### src/rtl/ext_bus_pkg.sv
// Shared types and constants for the 16-bit external bus master.
// Also holds the write lane packing used when a request is accepted.
package ext_bus_pkg;

    localparam int ADDR_W = 19;
    localparam int DATA_W = 16;
    localparam int BE_W   = 2;

    localparam logic [BE_W-1:0] BE_NONE = 2'b00;
    localparam logic [BE_W-1:0] BE_LO   = 2'b01;
    localparam logic [BE_W-1:0] BE_HI   = 2'b10;
    localparam logic [BE_W-1:0] BE_WORD = 2'b11;

    typedef enum logic [1:0] {
        IDLE    = 2'd0,
        ACCESS  = 2'd1,
        RESPOND = 2'd2
    } state_e;

    // Single-byte writes always travel on the low lane of write_data.
    function automatic logic [DATA_W-1:0] pack_write(input logic [BE_W-1:0]   be,
                                                     input logic [DATA_W-1:0] wd);
        logic [DATA_W-1:0] packed_v;
        case (be)
            BE_LO:   packed_v = {8'h00, wd[7:0]};
            BE_HI:   packed_v = {8'h00, wd[15:8]};
            BE_WORD: packed_v = wd;
            default: packed_v = 16'h0000;
        endcase
        return packed_v;
    endfunction

endpackage

### src/rtl/ext_bus_timeout.sv
// Saturating access-duration counter; expired_o flags the last allowed cycle.
// A LIMIT of 0 disables expiry entirely.
module ext_bus_timeout #(
    parameter int unsigned LIMIT = 255,
    parameter int unsigned W     = 8
) (
    input  logic clk_i,
    input  logic rst_ni,
    input  logic clear_i,
    input  logic en_i,
    output logic expired_o
);

    localparam int unsigned   LAST   = (LIMIT == 0) ? 0 : LIMIT - 1;
    localparam logic [W-1:0]  LAST_V = W'(LAST);
    localparam logic [W-1:0]  MAX_V  = {W{1'b1}};
    localparam logic [W-1:0]  ONE_V  = W'(1);

    logic [W-1:0] cnt_q, cnt_d;

    // Next count: clear wins, otherwise increment without wrapping.
    always_comb begin
        cnt_d = cnt_q;
        if (clear_i) begin
            cnt_d = '0;
        end else if (en_i && (cnt_q != MAX_V)) begin
            cnt_d = cnt_q + ONE_V;
        end else begin
            cnt_d = cnt_q;
        end
    end

    // Counter register.
    always_ff @(posedge clk_i or negedge rst_ni) begin
        if (!rst_ni) begin
            cnt_q <= '0;
        end else begin
            cnt_q <= cnt_d;
        end
    end

    assign expired_o = (LIMIT != 0) && (cnt_q == LAST_V);

endmodule

### src/rtl/external_bus_master.sv
// One-request-at-a-time initiator for the 16-bit external bus with timeout.
// Every output is a register loaded from the next-state decode.
module external_bus_master
    import ext_bus_pkg::*;
#(
    parameter int unsigned TIMEOUT_CYCLES = 255
) (
    input  logic              clk_clk,
    input  logic              reset_reset_n,
    input  logic              req_valid,
    output logic              req_ready,
    input  logic [ADDR_W-1:0] req_address,
    input  logic              req_rw,
    input  logic [BE_W-1:0]   req_byte_enable,
    input  logic [DATA_W-1:0] req_write_data,
    output logic              rsp_valid,
    output logic [DATA_W-1:0] rsp_read_data,
    output logic              rsp_error,
    output logic [ADDR_W-1:0] address,
    output logic              bus_enable,
    output logic [BE_W-1:0]   byte_enable,
    output logic              rw,
    output logic [DATA_W-1:0] write_data,
    input  logic              acknowledge,
    input  logic [DATA_W-1:0] read_data
);

    localparam int CNT_RAW = $clog2(TIMEOUT_CYCLES + 1);
    localparam int unsigned CNT_W = (CNT_RAW < 1) ? 1 : CNT_RAW;

    state_e              state_q, state_d;
    logic                req_ready_q, req_ready_d;
    logic                rsp_valid_q, rsp_valid_d;
    logic [DATA_W-1:0]   rsp_data_q, rsp_data_d;
    logic                rsp_error_q, rsp_error_d;
    logic [ADDR_W-1:0]   address_q, address_d;
    logic                bus_enable_q, bus_enable_d;
    logic [BE_W-1:0]     byte_enable_q, byte_enable_d;
    logic                rw_q, rw_d;
    logic [DATA_W-1:0]   write_data_q, write_data_d;
    logic                start_s, count_en_s, expired_s;

    ext_bus_timeout #(.LIMIT(TIMEOUT_CYCLES), .W(CNT_W)) u_timeout (
        .clk_i     (clk_clk),
        .rst_ni    (reset_reset_n),
        .clear_i   (start_s),
        .en_i      (count_en_s),
        .expired_o (expired_s)
    );

    assign count_en_s = (state_q == ACCESS) && !acknowledge && !expired_s;

    // Next-state and next-output decode; bus is parked as an idle read outside ACCESS.
    always_comb begin
        state_d       = state_q;
        address_d     = address_q;
        write_data_d  = write_data_q;
        bus_enable_d  = 1'b0;
        byte_enable_d = BE_NONE;
        rw_d          = 1'b1;
        rsp_data_d    = rsp_data_q;
        rsp_error_d   = rsp_error_q;
        start_s       = 1'b0;
        case (state_q)
            IDLE: begin
                if (req_valid && req_ready_q) begin
                    if (req_byte_enable != BE_NONE) begin
                        state_d       = ACCESS;
                        start_s       = 1'b1;
                        address_d     = req_address;
                        bus_enable_d  = 1'b1;
                        byte_enable_d = req_byte_enable;
                        rw_d          = req_rw;
                        if (!req_rw) begin
                            write_data_d = pack_write(req_byte_enable, req_write_data);
                        end else begin
                            write_data_d = write_data_q;
                        end
                    end else begin
                        state_d     = RESPOND;
                        rsp_error_d = 1'b1;
                        rsp_data_d  = 16'h0000;
                    end
                end else begin
                    state_d = IDLE;
                end
            end
            ACCESS: begin
                // Acknowledge is checked first so it beats a simultaneous expiry.
                if (acknowledge) begin
                    state_d     = RESPOND;
                    rsp_error_d = 1'b0;
                    rsp_data_d  = rw_q ? read_data : 16'h0000;
                end else if (expired_s) begin
                    state_d     = RESPOND;
                    rsp_error_d = 1'b1;
                    rsp_data_d  = 16'h0000;
                end else begin
                    state_d       = ACCESS;
                    bus_enable_d  = 1'b1;
                    byte_enable_d = byte_enable_q;
                    rw_d          = rw_q;
                end
            end
            RESPOND: begin
                state_d = IDLE;
            end
            default: begin
                state_d = IDLE;
            end
        endcase
    end

    assign req_ready_d = (state_d == IDLE);
    assign rsp_valid_d = (state_d == RESPOND);

    // State and output registers.
    always_ff @(posedge clk_clk or negedge reset_reset_n) begin
        if (!reset_reset_n) begin
            state_q       <= IDLE;
            req_ready_q   <= 1'b0;
            rsp_valid_q   <= 1'b0;
            rsp_data_q    <= 16'h0000;
            rsp_error_q   <= 1'b0;
            address_q     <= 19'h00000;
            bus_enable_q  <= 1'b0;
            byte_enable_q <= BE_NONE;
            rw_q          <= 1'b1;
            write_data_q  <= 16'h0000;
        end else begin
            state_q       <= state_d;
            req_ready_q   <= req_ready_d;
            rsp_valid_q   <= rsp_valid_d;
            rsp_data_q    <= rsp_data_d;
            rsp_error_q   <= rsp_error_d;
            address_q     <= address_d;
            bus_enable_q  <= bus_enable_d;
            byte_enable_q <= byte_enable_d;
            rw_q          <= rw_d;
            write_data_q  <= write_data_d;
        end
    end

    assign req_ready     = req_ready_q;
    assign rsp_valid     = rsp_valid_q;
    assign rsp_read_data = rsp_data_q;
    assign rsp_error     = rsp_error_q;
    assign address       = address_q;
    assign bus_enable    = bus_enable_q;
    assign byte_enable   = byte_enable_q;
    assign rw            = rw_q;
    assign write_data    = write_data_q;

endmodule

### config.mk
export PLATFORM = ihp-sg13g2
export DESIGN_NAME = external_bus_master
export DESIGN_NICKNAME = d
export VERILOG_FILES = /design/src/rtl/ext_bus_pkg.sv /design/src/rtl/ext_bus_timeout.sv /design/src/rtl/external_bus_master.sv
export SDC_FILE = /design/constraint.sdc
export NUM_CORES = 1
export LEC_CHECK = 0
export BUFFER_PORTS_ARGS = -buffer_cell sg13g2_buf_2
export CELL_PAD_IN_SITES_DETAIL_PLACEMENT = 0
export CELL_PAD_IN_SITES_GLOBAL_PLACEMENT = 1
export CORE_MARGIN = 20
export CORE_UTILIZATION = 43
export CTS_BUF_LIST = sg13g2_buf_4
export CTS_CLUSTER_SIZE = 4
export DETAILED_ROUTE_END_ITERATION = 10
export PLACE_DENSITY = 0.85
export SLEW_MARGIN = 20
export SYNTH_ARGS = -nofsm -noshare
export SYNTH_HDL_FRONTEND = slang
export SYNTH_SLANG_ARGS = --single-unit
### constraint.sdc
create_clock -name clk_clk -period 2.8 [get_ports clk_clk]
set_input_delay 0.7 -clock clk_clk [delete_from_list [all_inputs] [get_ports clk_clk]]
set_output_delay 0.7 -clock clk_clk [all_outputs]
set_load 0.02 [all_outputs]
### ihp-sg13g2_excerpts/config.mk
# Excerpt of ihp-sg13g2/config.mk
# A value set with ?= is a default, which the design's own settings replace.
export DONT_USE_CELLS += \
sg13g2_lgcp_1 \
sg13g2_sighold \
sg13g2_slgcp_1 \
sg13g2_dfrbp_2
export CORE_MARGIN ?= 17.5
export PLACE_DENSITY ?= 0.65
export MIN_ROUTING_LAYER    ?= Metal2
export MAX_ROUTING_LAYER    ?= Metal5
### ihp-sg13g2_excerpts/tech.lef
# Excerpt of ihp-sg13g2/lef/sg13g2_tech.lef
LAYER Metal1
  TYPE ROUTING ;
  DIRECTION HORIZONTAL ;
  PITCH 0.42 ;
  WIDTH 0.16 ;
END Metal1
LAYER Metal2
  TYPE ROUTING ;
  DIRECTION VERTICAL ;
  PITCH 0.48 ;
  WIDTH 0.20 ;
END Metal2
LAYER Metal3
  TYPE ROUTING ;
  DIRECTION HORIZONTAL ;
  PITCH 0.42 ;
  WIDTH 0.20 ;
END Metal3
LAYER Metal4
  TYPE ROUTING ;
  DIRECTION VERTICAL ;
  PITCH 0.48 ;
  WIDTH 0.20 ;
END Metal4
LAYER Metal5
  TYPE ROUTING ;
  DIRECTION HORIZONTAL ;
  PITCH 0.42 ;
  WIDTH 0.20 ;
END Metal5
# Excerpt of ihp-sg13g2/lef/sg13g2_stdcell.lef
SITE CoreSite
  CLASS CORE ;
  SIZE 0.48 BY 3.78 ;
END CoreSite
### ihp-sg13g2_excerpts/setRC.tcl
# Excerpt of ihp-sg13g2/setRC.tcl
# Resistance in kohm and capacitance in pF, per um of wire. Final timing uses extracted values instead.
set_layer_rc -layer Metal2 -resistance 2.53519E-03 -capacitance 1.69121E-04
set_layer_rc -layer Metal3 -resistance 1.54329E-03 -capacitance 1.82832E-04
set_layer_rc -layer Metal4 -resistance 6.31424E-04 -capacitance 1.66454E-04
set_layer_rc -layer Metal5 -resistance 6.84051E-04 -capacitance 8.57431E-05
set_wire_rc -signal -resistance 2.07259E-03 -capacitance 1.73072E-04
set_wire_rc -clock -resistance 2.48603E-03 -capacitance 1.44812E-04
### ihp-sg13g2_excerpts/cells.lib
/* Excerpt of the cell library that the flow read, with its values unchanged. Cells: for some kinds
   of gate, the type with the most total area after synthesis of run 1. It also covers part of the
   worst setup path after layout of run 1. Delay tables are given for some arcs of that path.
   Everything else is left out. */
/* ihp-sg13g2/lib/sg13g2_stdcell_typ_1p20V_25C.lib */
library (sg13g2_stdcell_typ_1p20V_25C) {
  delay_model : table_lookup;
  capacitive_load_unit (1,pf);
  leakage_power_unit : "1pW";
  time_unit : "1ns";
  voltage_unit : "1V";
  input_threshold_pct_fall : 50;
  input_threshold_pct_rise : 50;
  nom_temperature : 25;
  nom_voltage : 1.2;
  output_threshold_pct_fall : 50;
  output_threshold_pct_rise : 50;
  slew_lower_threshold_pct_fall : 20;
  slew_lower_threshold_pct_rise : 20;
  slew_upper_threshold_pct_fall : 80;
  slew_upper_threshold_pct_rise : 80;
  operating_conditions (sg13g2_stdcell_typ_1p20V_25C) {
    process : 1;
    temperature : 25;
    voltage : 1.2;
  }
  lu_table_template (TIMING_DELAY_7x7ds1) {
    variable_1 : input_net_transition;
    variable_2 : total_output_net_capacitance;
  }
  cell (sg13g2_dfrbpq_1) {
    area : 48.9888;
    cell_leakage_power : 510.516;
    pin (Q) {
      direction : "output";
      function : "IQ";
    }
    pin (CLK) {
      direction : "input";
      capacitance : 0.00276968;
    }
    pin (D) {
      direction : "input";
      capacitance : 0.00141962;
    }
    pin (RESET_B) {
      direction : "input";
      capacitance : 0.00508666;
    }
    ff (IQ,IQN) {
      clear : "RESET_B'";
      clocked_on : "CLK";
      next_state : "D";
    }
  }
  cell (sg13g2_mux2_1) {
    area : 18.144;
    cell_leakage_power : 246.339;
    pin (X) {
      direction : "output";
      function : "(!S*A0)+(S*A1)";
    }
    pin (A0) {
      direction : "input";
      capacitance : 0.00278055;
    }
    pin (A1) {
      direction : "input";
      capacitance : 0.00288461;
    }
    pin (S) {
      direction : "input";
      capacitance : 0.00505031;
    }
  }
  cell (sg13g2_nand2_1) {
    area : 7.2576;
    cell_leakage_power : 81.2456;
    pin (Y) {
      direction : "output";
      function : "!(A*B)";
    }
    pin (A) {
      direction : "input";
      capacitance : 0.00288593;
    }
    pin (B) {
      direction : "input";
      capacitance : 0.00297812;
    }
  }
  cell (sg13g2_nand4_1) {
    area : 10.8864;
    pin (Y) {
      direction : "output";
      function : "!(A*B*C*D)";
      timing () {
        related_pin : "D";
        timing_sense : negative_unate;
        timing_type : combinational;
        cell_fall (TIMING_DELAY_7x7ds1) {
          index_1 ("0.0186, 0.0966, 0.174, 0.3294, 0.6408, 1.263, 2.5074");
          index_2 ("0.001, 0.0234, 0.039, 0.0648, 0.108, 0.18, 0.3");
          values ( \
            "0.0829563, 0.26089, 0.383439, 0.585524, 0.924268, 1.4886, 2.429", \
            "0.108794, 0.289985, 0.412895, 0.615797, 0.954387, 1.51909, 2.45905", \
            "0.1265, 0.313436, 0.436884, 0.639755, 0.978807, 1.54337, 2.48389", \
            "0.15249, 0.354015, 0.480567, 0.684932, 1.02435, 1.58912, 2.53059", \
            "0.187634, 0.422377, 0.557601, 0.77073, 1.11463, 1.68012, 2.62139", \
            "0.228723, 0.531543, 0.685669, 0.918641, 1.28188, 1.86062, 2.80524", \
            "0.284925, 0.693449, 0.885356, 1.15815, 1.56272, 2.18255, 3.1595" \
          );
        }
      }
    }
    pin (A) {
      direction : "input";
      capacitance : 0.00287103;
    }
    pin (B) {
      direction : "input";
      capacitance : 0.00301034;
    }
    pin (C) {
      direction : "input";
      capacitance : 0.00302907;
    }
    pin (D) {
      direction : "input";
      capacitance : 0.00299934;
    }
  }
  cell (sg13g2_o21ai_1) {
    area : 9.072;
    cell_leakage_power : 126.64;
    pin (Y) {
      direction : "output";
      function : "!((A1+A2)*B1)";
    }
    pin (A1) {
      direction : "input";
      capacitance : 0.00337155;
    }
    pin (A2) {
      direction : "input";
      capacitance : 0.0033406;
    }
    pin (B1) {
      direction : "input";
      capacitance : 0.00320963;
    }
  }
  cell (sg13g2_or2_1) {
    area : 9.072;
    pin (X) {
      direction : "output";
      function : "(A+B)";
      timing () {
        related_pin : "A";
        timing_sense : positive_unate;
        timing_type : combinational;
        cell_rise (TIMING_DELAY_7x7ds1) {
          index_1 ("0.0186, 0.0966, 0.174, 0.3294, 0.6408, 1.263, 2.5074");
          index_2 ("0.001, 0.0234, 0.039, 0.0648, 0.108, 0.18, 0.3");
          values ( \
            "0.0563667, 0.122341, 0.165774, 0.237463, 0.357008, 0.555979, 0.887581", \
            "0.0935304, 0.160028, 0.203514, 0.275138, 0.394738, 0.594669, 0.925671", \
            "0.117497, 0.184864, 0.228309, 0.299867, 0.419418, 0.618627, 0.95038", \
            "0.152188, 0.221451, 0.264793, 0.336617, 0.45612, 0.655116, 0.987167", \
            "0.198737, 0.275622, 0.318411, 0.389313, 0.508599, 0.707384, 1.03908", \
            "0.261431, 0.350174, 0.393657, 0.464476, 0.583084, 0.781821, 1.1128", \
            "0.339497, 0.449747, 0.495955, 0.566761, 0.686559, 0.884863, 1.21571" \
          );
        }
      }
    }
    pin (A) {
      direction : "input";
      capacitance : 0.00246875;
    }
    pin (B) {
      direction : "input";
      capacitance : 0.00229712;
    }
  }
}
# Cells and area after synthesis of run 1, for the excerpt's cell types
# cell count area_um2
set synth_cell_usage {}
lappend synth_cell_usage {dfrbpq_1 66 3233.3}
lappend synth_cell_usage {nand2_1 60 435.5}
lappend synth_cell_usage {mux2_1 22 399.2}
lappend synth_cell_usage {o21ai_1 34 308.4}
lappend synth_cell_usage {nand4_1 2 21.8}
lappend synth_cell_usage {or2_1 2 18.1}
lappend synth_cell_usage {{other types (25)} 83 814.3}
lappend synth_cell_usage {{all cells} 269 5230.6}

# Cell delays on the worst setup path of the routed design of run 1
# With extracted wires. A load is pins plus wire; the timer also models wire resistance, so a delay can differ from the table's value at that load.
dict set report layout_launch {
  path_type {input to register}
  port_arrival_ns 0.7000
}
# cell pins edge_in_out wire_delay_in_ns input_transition_ns output_load_pF arc_delay_ns out_arrival_ns
set layout_path_arcs {}
lappend layout_path_arcs {buf_2 {A -> X} {rise -> rise} 0.0001 0.0002 0.0164 0.0707 0.7708}
lappend layout_path_arcs {or2_1 {A -> X} {rise -> rise} 0.0001 0.0429 0.0171 0.1153 0.8863}
lappend layout_path_arcs {nand4_1 {D -> Y} {rise -> fall} 0.0001 0.0774 0.0327 0.3554 1.2418}
lappend layout_path_arcs {buf_1 {A -> X} {fall -> fall} 0.0005 0.3780 0.0165 0.1817 1.4240}
lappend layout_path_arcs {buf_1 {A -> X} {fall -> fall} 0.0001 0.0670 0.0362 0.1573 1.5814}
lappend layout_path_arcs {o21ai_1 {A1 -> Y} {fall -> rise} 0.0005 0.1176 0.0034 0.1176 1.6996}
dict set report layout_capture {
  arrival_ns 1.6996
  required_ns 2.9523
  path_slack_ns 1.2527
}

==> results of run 1 <==
==> metal layers <==
layer   track usage  routed length, um
Metal2        0.158               5570
Metal3        0.117               5490
Metal4            0                 78
Metal5            0                 13
==> power groups by stage <==
stage / clock, mW / sequential (mW) / combinational [mW]
4_1_cts: 0.481 / 1.95 / 0.952
3_5_place_dp: 0 / 1.96 / 0.956
2_1_floorplan: 0 / 2.14 / 0.339
5_1_grt: 0.516 / 1.98 / 1.02
6_report: 0.469 / 1.95 / 0.934
3_3_place_gp: 0 / 1.96 / 0.937
==> cells in the mapped netlist (all sizes together) (2+ instances only) <==
| master | instances |
|---|---|
| buf | 14 |
| nor2 | 9 |
| nand4 | 2 |
| nor4 | 3 |
| a21oi | 3 |
| nor2b | 6 |
| and3 | 2 |
| and4 | 2 |
| mux2 | 22 |
| dfrbpq | 66 |
| a22oi | 9 |
| or2 | 3 |
| a21o | 4 |
| or3 | 3 |
| nor3 | 3 |
| nand3 | 6 |
| nand2 | 61 |
| inv | 7 |
| and2 | 5 |
| a221oi | 2 |
| o21ai | 34 |
==> registers in the layout (all words and copies together), names as in the netlist <==
signal,flops
rsp_read_data,16
u_timeout.cnt_q,8
write_data,16
address,19
rsp_valid,1
rw,1
req_ready,1
state_q,1
byte_enable,2
rsp_error,1
==> logic make-up after synthesis <==
group	Yosys count	share of synthesized area
XOR/XNOR	2	0.00555
AND/OR/NAND/NOR	106	0.170
flip-flops	66	0.618
buffers and inverters	21	0.0309
multiplexers	22	0.0763
AO/OA/AOI/OAI	52	0.0991
==> final cells by class <==
cell class | count | area, um2 | area share
inverter | 7 | 38.1 | 0.00572
multi-input combinational | 182 | 1840 | 0.276
clock buffer | 17 | 247 | 0.0370
timing repair buffer | 141 | 1230 | 0.185
sequential | 66 | 3230 | 0.485
clock inverter | 14 | 76.2 | 0.0114
==> stage by stage <==
| step | hold WS, ps | power, mW | setup WS [ps] | instance area (um2) |
|---|---|---|---|---|
| after global routing | 307 | 3.51 | 1200 | 6660 |
| after floorplan | 291 | 2.48 | 1340 | 5230 |
| after global placement | 271 | 2.90 | 977 | 6340 |
| after detailed placement | 276 | 2.92 | 960 | 6340 |
| final | 288 | 3.35 | 1250 | 6660 |
| after CTS | 288 | 3.39 | 1260 | 6660 |
==> final timing paths <==
check | end | cells past startpoint | from | slack (ps)
worst min-delay path | write_data[12] | 2 | write_data[12] | 290
worst max-delay path | write_data[7] | 6 | req_byte_enable[1] | 1250
max in group asynchronous | rsp_read_data[12] | 4 | reset_reset_n | 1490
worst max register to register | write_data[7] | 5 | state_q[0] | 1490
min in group asynchronous | address[3] | 1 | reset_reset_n | 630
worst min register to register | write_data[12] | 2 | write_data[12] | 290
==> worst max-delay path, stage by stage <==
cell and delay (ps):
buf_2 70, or2_1 120, nand4_1 360, buf_1 180, buf_1 160, o21ai_1 120
==> run metrics, run 1 <==
cells after synthesis=around 270; gr usage total=0.0677; Yosys warnings=1; Final Cycle Share=0.553; PwrDens=just over 500 nW/um2; Internal=2.45 mW; commonest cells after routing, fill and taps aside=buf_2 (115), dfrbpq_1 (66), nand2_1 (60), o21ai_1 (34), buf_1 (26); Die W=150 um; outcome=complete, but fails checks; Ant. Diodes=0; Tmin final=1550 ps; routability cong.=0.568; later-pin clock latency in the skew report=280 ps; critical path class=input port to register; Post-route DRC=0; violated checks=max-fanout violations; H-tree depth=4; WP data required=2950 ps; cells resized by post-CTS repair=0; largest net degree at the start of global routing=17; # clock sinks=between 60 and 70; Die H=150 um; # nets final=roughly 470; IO Pins=116; CTS root buf=buf_4; ANT nets after route=0; Mapped Avg Cell Area=slightly below 20 um2; CP Launch Type=input port; Primary FF master, synth=dfrbpq_1; first-pass GRT wire length=~17000 um; Overflow after GRT=0; Clk network pwr share=0.140; CP Max Fanout=8; Port Buffer Count=115; total die area=roughly 23000 um2; number of global-route vias before repair=approximately 2600; area grow syn2layout=27.4%; hold buffer count at CTS=0; initial drt markers=89; peak supply drop=about 5400 uV; Layout fillers=roughly 630; clock tree from TritonCTS=built; Core Util, Final=0.573; setup violators final=0; share of layout cells above drive strength 1=0.321; clk slew on worst S/H paths=around 40 ps; Distinct cells, synth=31; max-fanout violation count=1; DR pass1 iterations=4; CTS Buf Count=17; CTS Buffer Depth=2; Mapped Nets=327; core area=around 12000 um2; setup tns final=0 ps; n_taps=0; sequential area share after synthesis=0.618; worst slew pin tran=about 380 ps; FMAX=approximately 650 MHz; initial antenna violation count=0; Clock Skews=slightly below 5 ps; top cell type's share of synthesized area=0.618; Post-CTS Repair Setup Buffers=0; RSZ-0062 raised after global routing=false; Seq pwr share=0.581; leading area contributor after synthesis=dfrbpq_1; dpl cells=396; #FFs+latches synth=66; crit path DAT=between 1500 and 2000 ps; Max-Cap Viols=0; Synth Cell Area=between 5000 and 6000 um2; sw frac=0.268; Gate power share=0.279; Leakage=approximately 350 nW; dpl hpwl=approximately 9100 um; effective utilization at floorplan=0.450; routed len/inst=26.1 um; Hold Vio Cnt, Final=0; relative slew slack=0.849; largest cells by area after synthesis=dfrbpq_1 (62%), nand2_1 (8.3%), mux2_1 (7.6%); commonest non-fill, non-tap cell in the layout=buf_2; Slew Viols, Final=0; P_sw=between 800 and 900 uW; Vias=between 2000 and 2500; CP Capture Type=register; Rows=28; Finished Layout Cells=approximately 430; Hold WC Path Type=register to register; final WL=~11000 um; vias per cell=approximately 5.6
(Power assumes the default switching activity.)
==> run 2: changes to the inputs <==
--- a/config.mk
+++ b/config.mk
@@ -9,11 +9,11 @@
 export CELL_PAD_IN_SITES_DETAIL_PLACEMENT = 0
 export CELL_PAD_IN_SITES_GLOBAL_PLACEMENT = 1
 export CORE_MARGIN = 20
-export CORE_UTILIZATION = 43
+export CORE_UTILIZATION = 40
 export CTS_BUF_LIST = sg13g2_buf_4
 export CTS_CLUSTER_SIZE = 4
 export DETAILED_ROUTE_END_ITERATION = 10
-export PLACE_DENSITY = 0.85
+export PLACE_DENSITY = 0.79
 export SLEW_MARGIN = 20
 export SYNTH_ARGS = -nofsm -noshare
 export SYNTH_HDL_FRONTEND = slang
==> constraint.sdc (replaced) <==
create_clock -name clk_clk -period 1.55 [get_ports clk_clk]
set_input_delay 0.3875 -clock clk_clk [delete_from_list [all_inputs] [get_ports clk_clk]]
set_output_delay 0.3875 -clock clk_clk [all_outputs]
set_load 0.02 [all_outputs]
==> run metrics, run 2 (synthesis gave the netlist of run 1 again) <==
outcome=complete, but fails checks; violated checks=max-fanout violations; Rows=29; # clock sinks=66; Post-CTS Repair Setup Buffers=0; share of layout cells above drive strength 1=0.323; family with the most delay on the worst path=simple AND/OR/NAND/NOR gates; worst path cell trace=nand4_1 > or3_1 > a21oi_2 > buf_1 > o21ai_1; later-pin clock latency in the skew report=between 200 and 300 ps; CTS root buf=buf_4; Largest register FFs=19; Worst path max stage delay=between 200 and 250 ps; initial drt markers=51; cells resized by post-CTS repair=0; Die W=between 150 and 200 um; relative slew slack=0.855; setup tns final=0 ps; largest net degree at the start of global routing=17; Tmin final=approximately 1200 ps; Leakage=between 300 and 400 nW; top routing layer used=Metal4; clk slew on worst S/H paths=approximately 40 ps; first-pass GRT wire length=17400 um; clock tree from TritonCTS=built; Final Cycle Share=0.783; final setup margin=approximately 340 ps; initial antenna violation count=0; CTS Buffer Depth=2; Metal3 routed WL=5350 um; pre-CTS WS=233 ps; vias per cell=around 5.5; Max-Cap Viols=0; Hold WC Path Type=input port to register; area taken by flip-flops and latches=roughly 3200 um2; Vias=approximately 2400; IO Pins=approximately 120; commonest cells after routing, fill and taps aside=buf_2 (116), dfrbpq_1 (66), nand2_1 (60), o21ai_1 (34), buf_1 (29); setup violators final=0; RSZ-0062 raised after global routing=false; FMAX=823 MHz; slowest CP cell=dfrbpq_1; commonest non-fill, non-tap cell in the layout=buf_2; Hold Vio Cnt, Final=0; # nets final=around 480; WL Metal4=about 75 um; hold buffer count at CTS=0; max-fanout violation count=1; WP data required=between 1500 and 2000 ps; n_taps=0; CP Launch Type=register; routability cong.=approximately 0.57; area grow syn2layout=28.9%; CP Max Fanout=8; total die area=~24000 um2; worst slew pin tran=about 360 ps; Layout fillers=approximately 700; crit path DAT=around 1400 ps; PwrDens=around 900 nW/um2; final WL=~11000 um; wl on Metal2=~6000 um; critical path class=register to register; effective utilization at floorplan=0.419; DR pass1 iterations=4; ANT nets after route=0; Clock Skews=around 3.6 ps; routed len/inst=between 20 and 30 um; gr usage total=0.0665; Ant. Diodes=0; Post-route DRC=0; Port Buffer Count=about 120; Overflow after GRT=0; Die H=roughly 150 um; area of the multi-input gates=approximately 1800 um2; number of global-route vias before repair=2569; dpl hpwl=9200 um; CP Capture Type=register; CTS Buf Count=17; peak supply drop=about 11000 uV; H-tree depth=4; Slew Viols, Final=0; core area=approximately 12000 um2; Worst Path Buf+Inv=1
run 2: report_power, final:
group	switching (mW)	total (mW)	internal, mW
combinational	0.970	1.73	0.758
clock	0.414	0.839	0.425
sequential	0.240	3.51	3.27
run 2: area by class of cell:
| cell class | instances | share of cell area |
|---|---|---|
| multi-input combinational | 182 | 0.272 |
| sequential | 66 | 0.480 |
| clock inverter | 14 | 0.0113 |
| timing repair buffer | 147 | 0.194 |
| inverter | 7 | 0.00565 |
| clock buffer | 17 | 0.0366 |
run 2: per-stage QoR:
stage	utilization	power [mW]	cells	hold WS (ps)	area, um2
5_1_grt	0.541	6.39	433	239	6740
4_1_cts	0.541	6.14	433	254	6740
6_report	0.541	6.08	433	260	6740
2_1_floorplan	-	4.48	269	291	5230
3_3_place_gp	0.515	5.27	402	272	6420
3_5_place_dp	0.515	5.30	402	275	6420
run 2: metal layers:
metal,GRT usage,vias up
Metal1,-,1291
Metal2,0.160,1080
Metal3,0.111,21
Metal4,0,0
Metal5,0,-
run 2: worst paths after layout:
check | startpoint | end | slack, ps | cells past startpoint
worst max-delay path | u_timeout.cnt_q[2] | rsp_read_data[10] | 340 | 5
worst min-delay path | read_data[6] | rsp_read_data[6] | 260 | 3
worst max register to register | u_timeout.cnt_q[2] | rsp_read_data[10] | 340 | 5
worst min register to register | write_data[0] | write_data[0] | 280 | 2
max in group asynchronous | reset_reset_n | u_timeout.cnt_q[4] | 830 | 3
min in group asynchronous | reset_reset_n | address[5] | 340 | 1
run 2: worst register-to-register path: stages (launching register included):
cell      delay, ps
dfrbpq_1        240
nand4_1         210
or3_1           230
a21oi_2         110
buf_1           190
o21ai_1         110
==> run 3: changes to the inputs <==
==> constraint.sdc (replaced) <==
create_clock -name clk_clk -period 1.2 [get_ports clk_clk]
set_input_delay 0.3 -clock clk_clk [delete_from_list [all_inputs] [get_ports clk_clk]]
set_output_delay 0.3 -clock clk_clk [all_outputs]
set_load 0.02 [all_outputs]
==> run metrics, run 3 (synthesis gave the netlist of run 1 again) <==
H-tree depth=4; hold path start=read_data[15]; CTS Buffer Depth=2; reg2reg setup slack=between 100 and 150 ps; clock tree from TritonCTS=built; gr usage total=0.0690; worst slew pin tran=~240 ps; ANT nets after route=0; area taken by flip-flops and latches=roughly 3200 um2; commonest non-fill, non-tap cell in the layout=buf_2; Max-Cap Viols=0; Worst Hold Depth=3; commonest cells after routing, fill and taps aside=buf_2 (124), dfrbpq_1 (66), nand2_1 (60), o21ai_1 (34), buf_4 (24); Leakage=approximately 390 nW; # clock sinks=between 60 and 70; Final Cycle Share=0.904; Worst path max stage delay=between 200 and 250 ps; initial drt markers=between 100 and 150; effective utilization at floorplan=0.419; Vias=~2500; Clock Skews=between 6 and 7 ps; total die area=23800 um2; number of global-route vias before repair=roughly 2600; Reg-to-Reg End=rsp_read_data[11]; worst path cell trace=nand3_1 > or3_1 > a21oi_2 > buf_1 > o21ai_1; later-pin clock latency in the skew report=roughly 280 ps; Largest register FFs=19; area grow syn2layout=32.3%; Tmin final=about 1100 ps; cells resized by post-CTS repair=0; setup violators final=0; CP Launch Type=register; post-route total power=7.93 mW; area of the multi-input gates=around 1900 um2; Post-CTS Repair Setup Buffers=0; Slew Viols, Final=0; routability cong.=approximately 0.59; CTS Buf Count=17; clk slew on worst S/H paths=approximately 50 ps; PwrDens=approximately 1100 nW/um2; DR pass1 iterations=4; critical path class=register to register; initial antenna violation count=0; crit path DAT=around 1200 ps; violated checks=max-fanout violations; peak supply drop=approximately 13000 uV; Hold Crit Endpoint=rsp_read_data[15]; Overflow after GRT=0; setup tns final=0 ps; CP Max Fanout=8; Worst Path Buf+Inv=1; Rows=29; IO Pins=around 120; pre-CTS WS=about 20 ps; RSZ-0062 raised after global routing=false; final WL=roughly 12000 um; Port Buffer Count=115; CP Capture Type=register; relative slew slack=0.904; routed len/inst=approximately 27 um; Post-route DRC=0; Layout fillers=700; vias per cell=5.60; # nets final=about 500; hold buffer count at CTS=0; family with the most delay on the worst path=simple AND/OR/NAND/NOR gates; core area=~12000 um2; CTS root buf=buf_4; FF-to-FF path depth=5; Critical R2R Launch=u_timeout.cnt_q[4]; slowest CP cell=dfrbpq_1; Hold Vio Cnt, Final=0; Die W=around 150 um; Die H=154 um; final setup margin=roughly 110 ps; n_taps=0; WP data required=about 1400 ps; largest net degree at the start of global routing=17; first-pass GRT wire length=17900 um; Ant. Diodes=0; share of layout cells above drive strength 1=0.364; max-fanout violation count=1; FMAX=between 900 and 1000 MHz; Hold WC Path Type=input port to register; outcome=complete, but fails checks; dpl hpwl=9340 um
[run 3: cell count changes in the layout (fill, tap and decap cells not counted), moves of 3 or more]
| cell | before | now |
|---|---|---|
| buf_2 | 116 | 124 |
| buf_4 | 17 | 24 |
| buf_8 | 2 | 5 |
| buf_1 | 29 | 18 |
[run 3: worst reg2reg max path, stage delays in order (launching register included)]
cell      delay (ps)
dfrbpq_1         210
nand3_1          170
or3_1            200
a21oi_2           90
buf_1            180
o21ai_1          110
[run 3: cell type report]
class / instances / share of cell area
Sequential cell: 66 / 0.467
Multi-Input combinational cell: 182 / 0.267
Timing Repair Buffer: 154 / 0.213
Clock buffer: 17 / 0.0357
Clock inverter: 14 / 0.0110
Inverter: 7 / 0.00551
[run 3: worst max-delay path by stage]
stage          slack (ps)                 end  cells after the start          startpoint
2_1_floorplan         140  u_timeout.cnt_q[6]                      4          state_q[0]
3_3_place_gp           40  u_timeout.cnt_q[1]                      7  req_byte_enable[1]
3_5_place_dp           20   rsp_read_data[11]                      7  req_byte_enable[1]
4_1_cts                50  u_timeout.cnt_q[6]                      5  u_timeout.cnt_q[2]
5_1_grt                 4   rsp_read_data[11]                      5  u_timeout.cnt_q[2]
6_report              110   rsp_read_data[11]                      5  u_timeout.cnt_q[4]
[run 3: power by group]
part	switching, mW	internal [mW]	total [mW]
sequential	0.288	4.22	4.51
clock	0.544	0.550	1.09
combinational	1.27	1.05	2.33
total	2.11	5.83	7.93
[run 3: through the flow]
stage                     hold WS, ps  cell area [um2]  std cells   util
final                             174             6920        440  0.555
after global routing              144             6920        440  0.555
after CTS                         156             6900        440  0.554
after detailed placement          276             6580        409  0.528
after global placement            271             6580        409  0.528
after floorplan                   291             5230        269      -
[run 3: routing by layer]
layer / vias to the layer above / wire length, um / track usage
Metal1: 1312 / - / -
Metal2: 1128 / 5930 / 0.163
Metal3: 23 / 5650 / 0.119
Metal4: 0 / 132 / 0
Metal5: - / 0 / 0
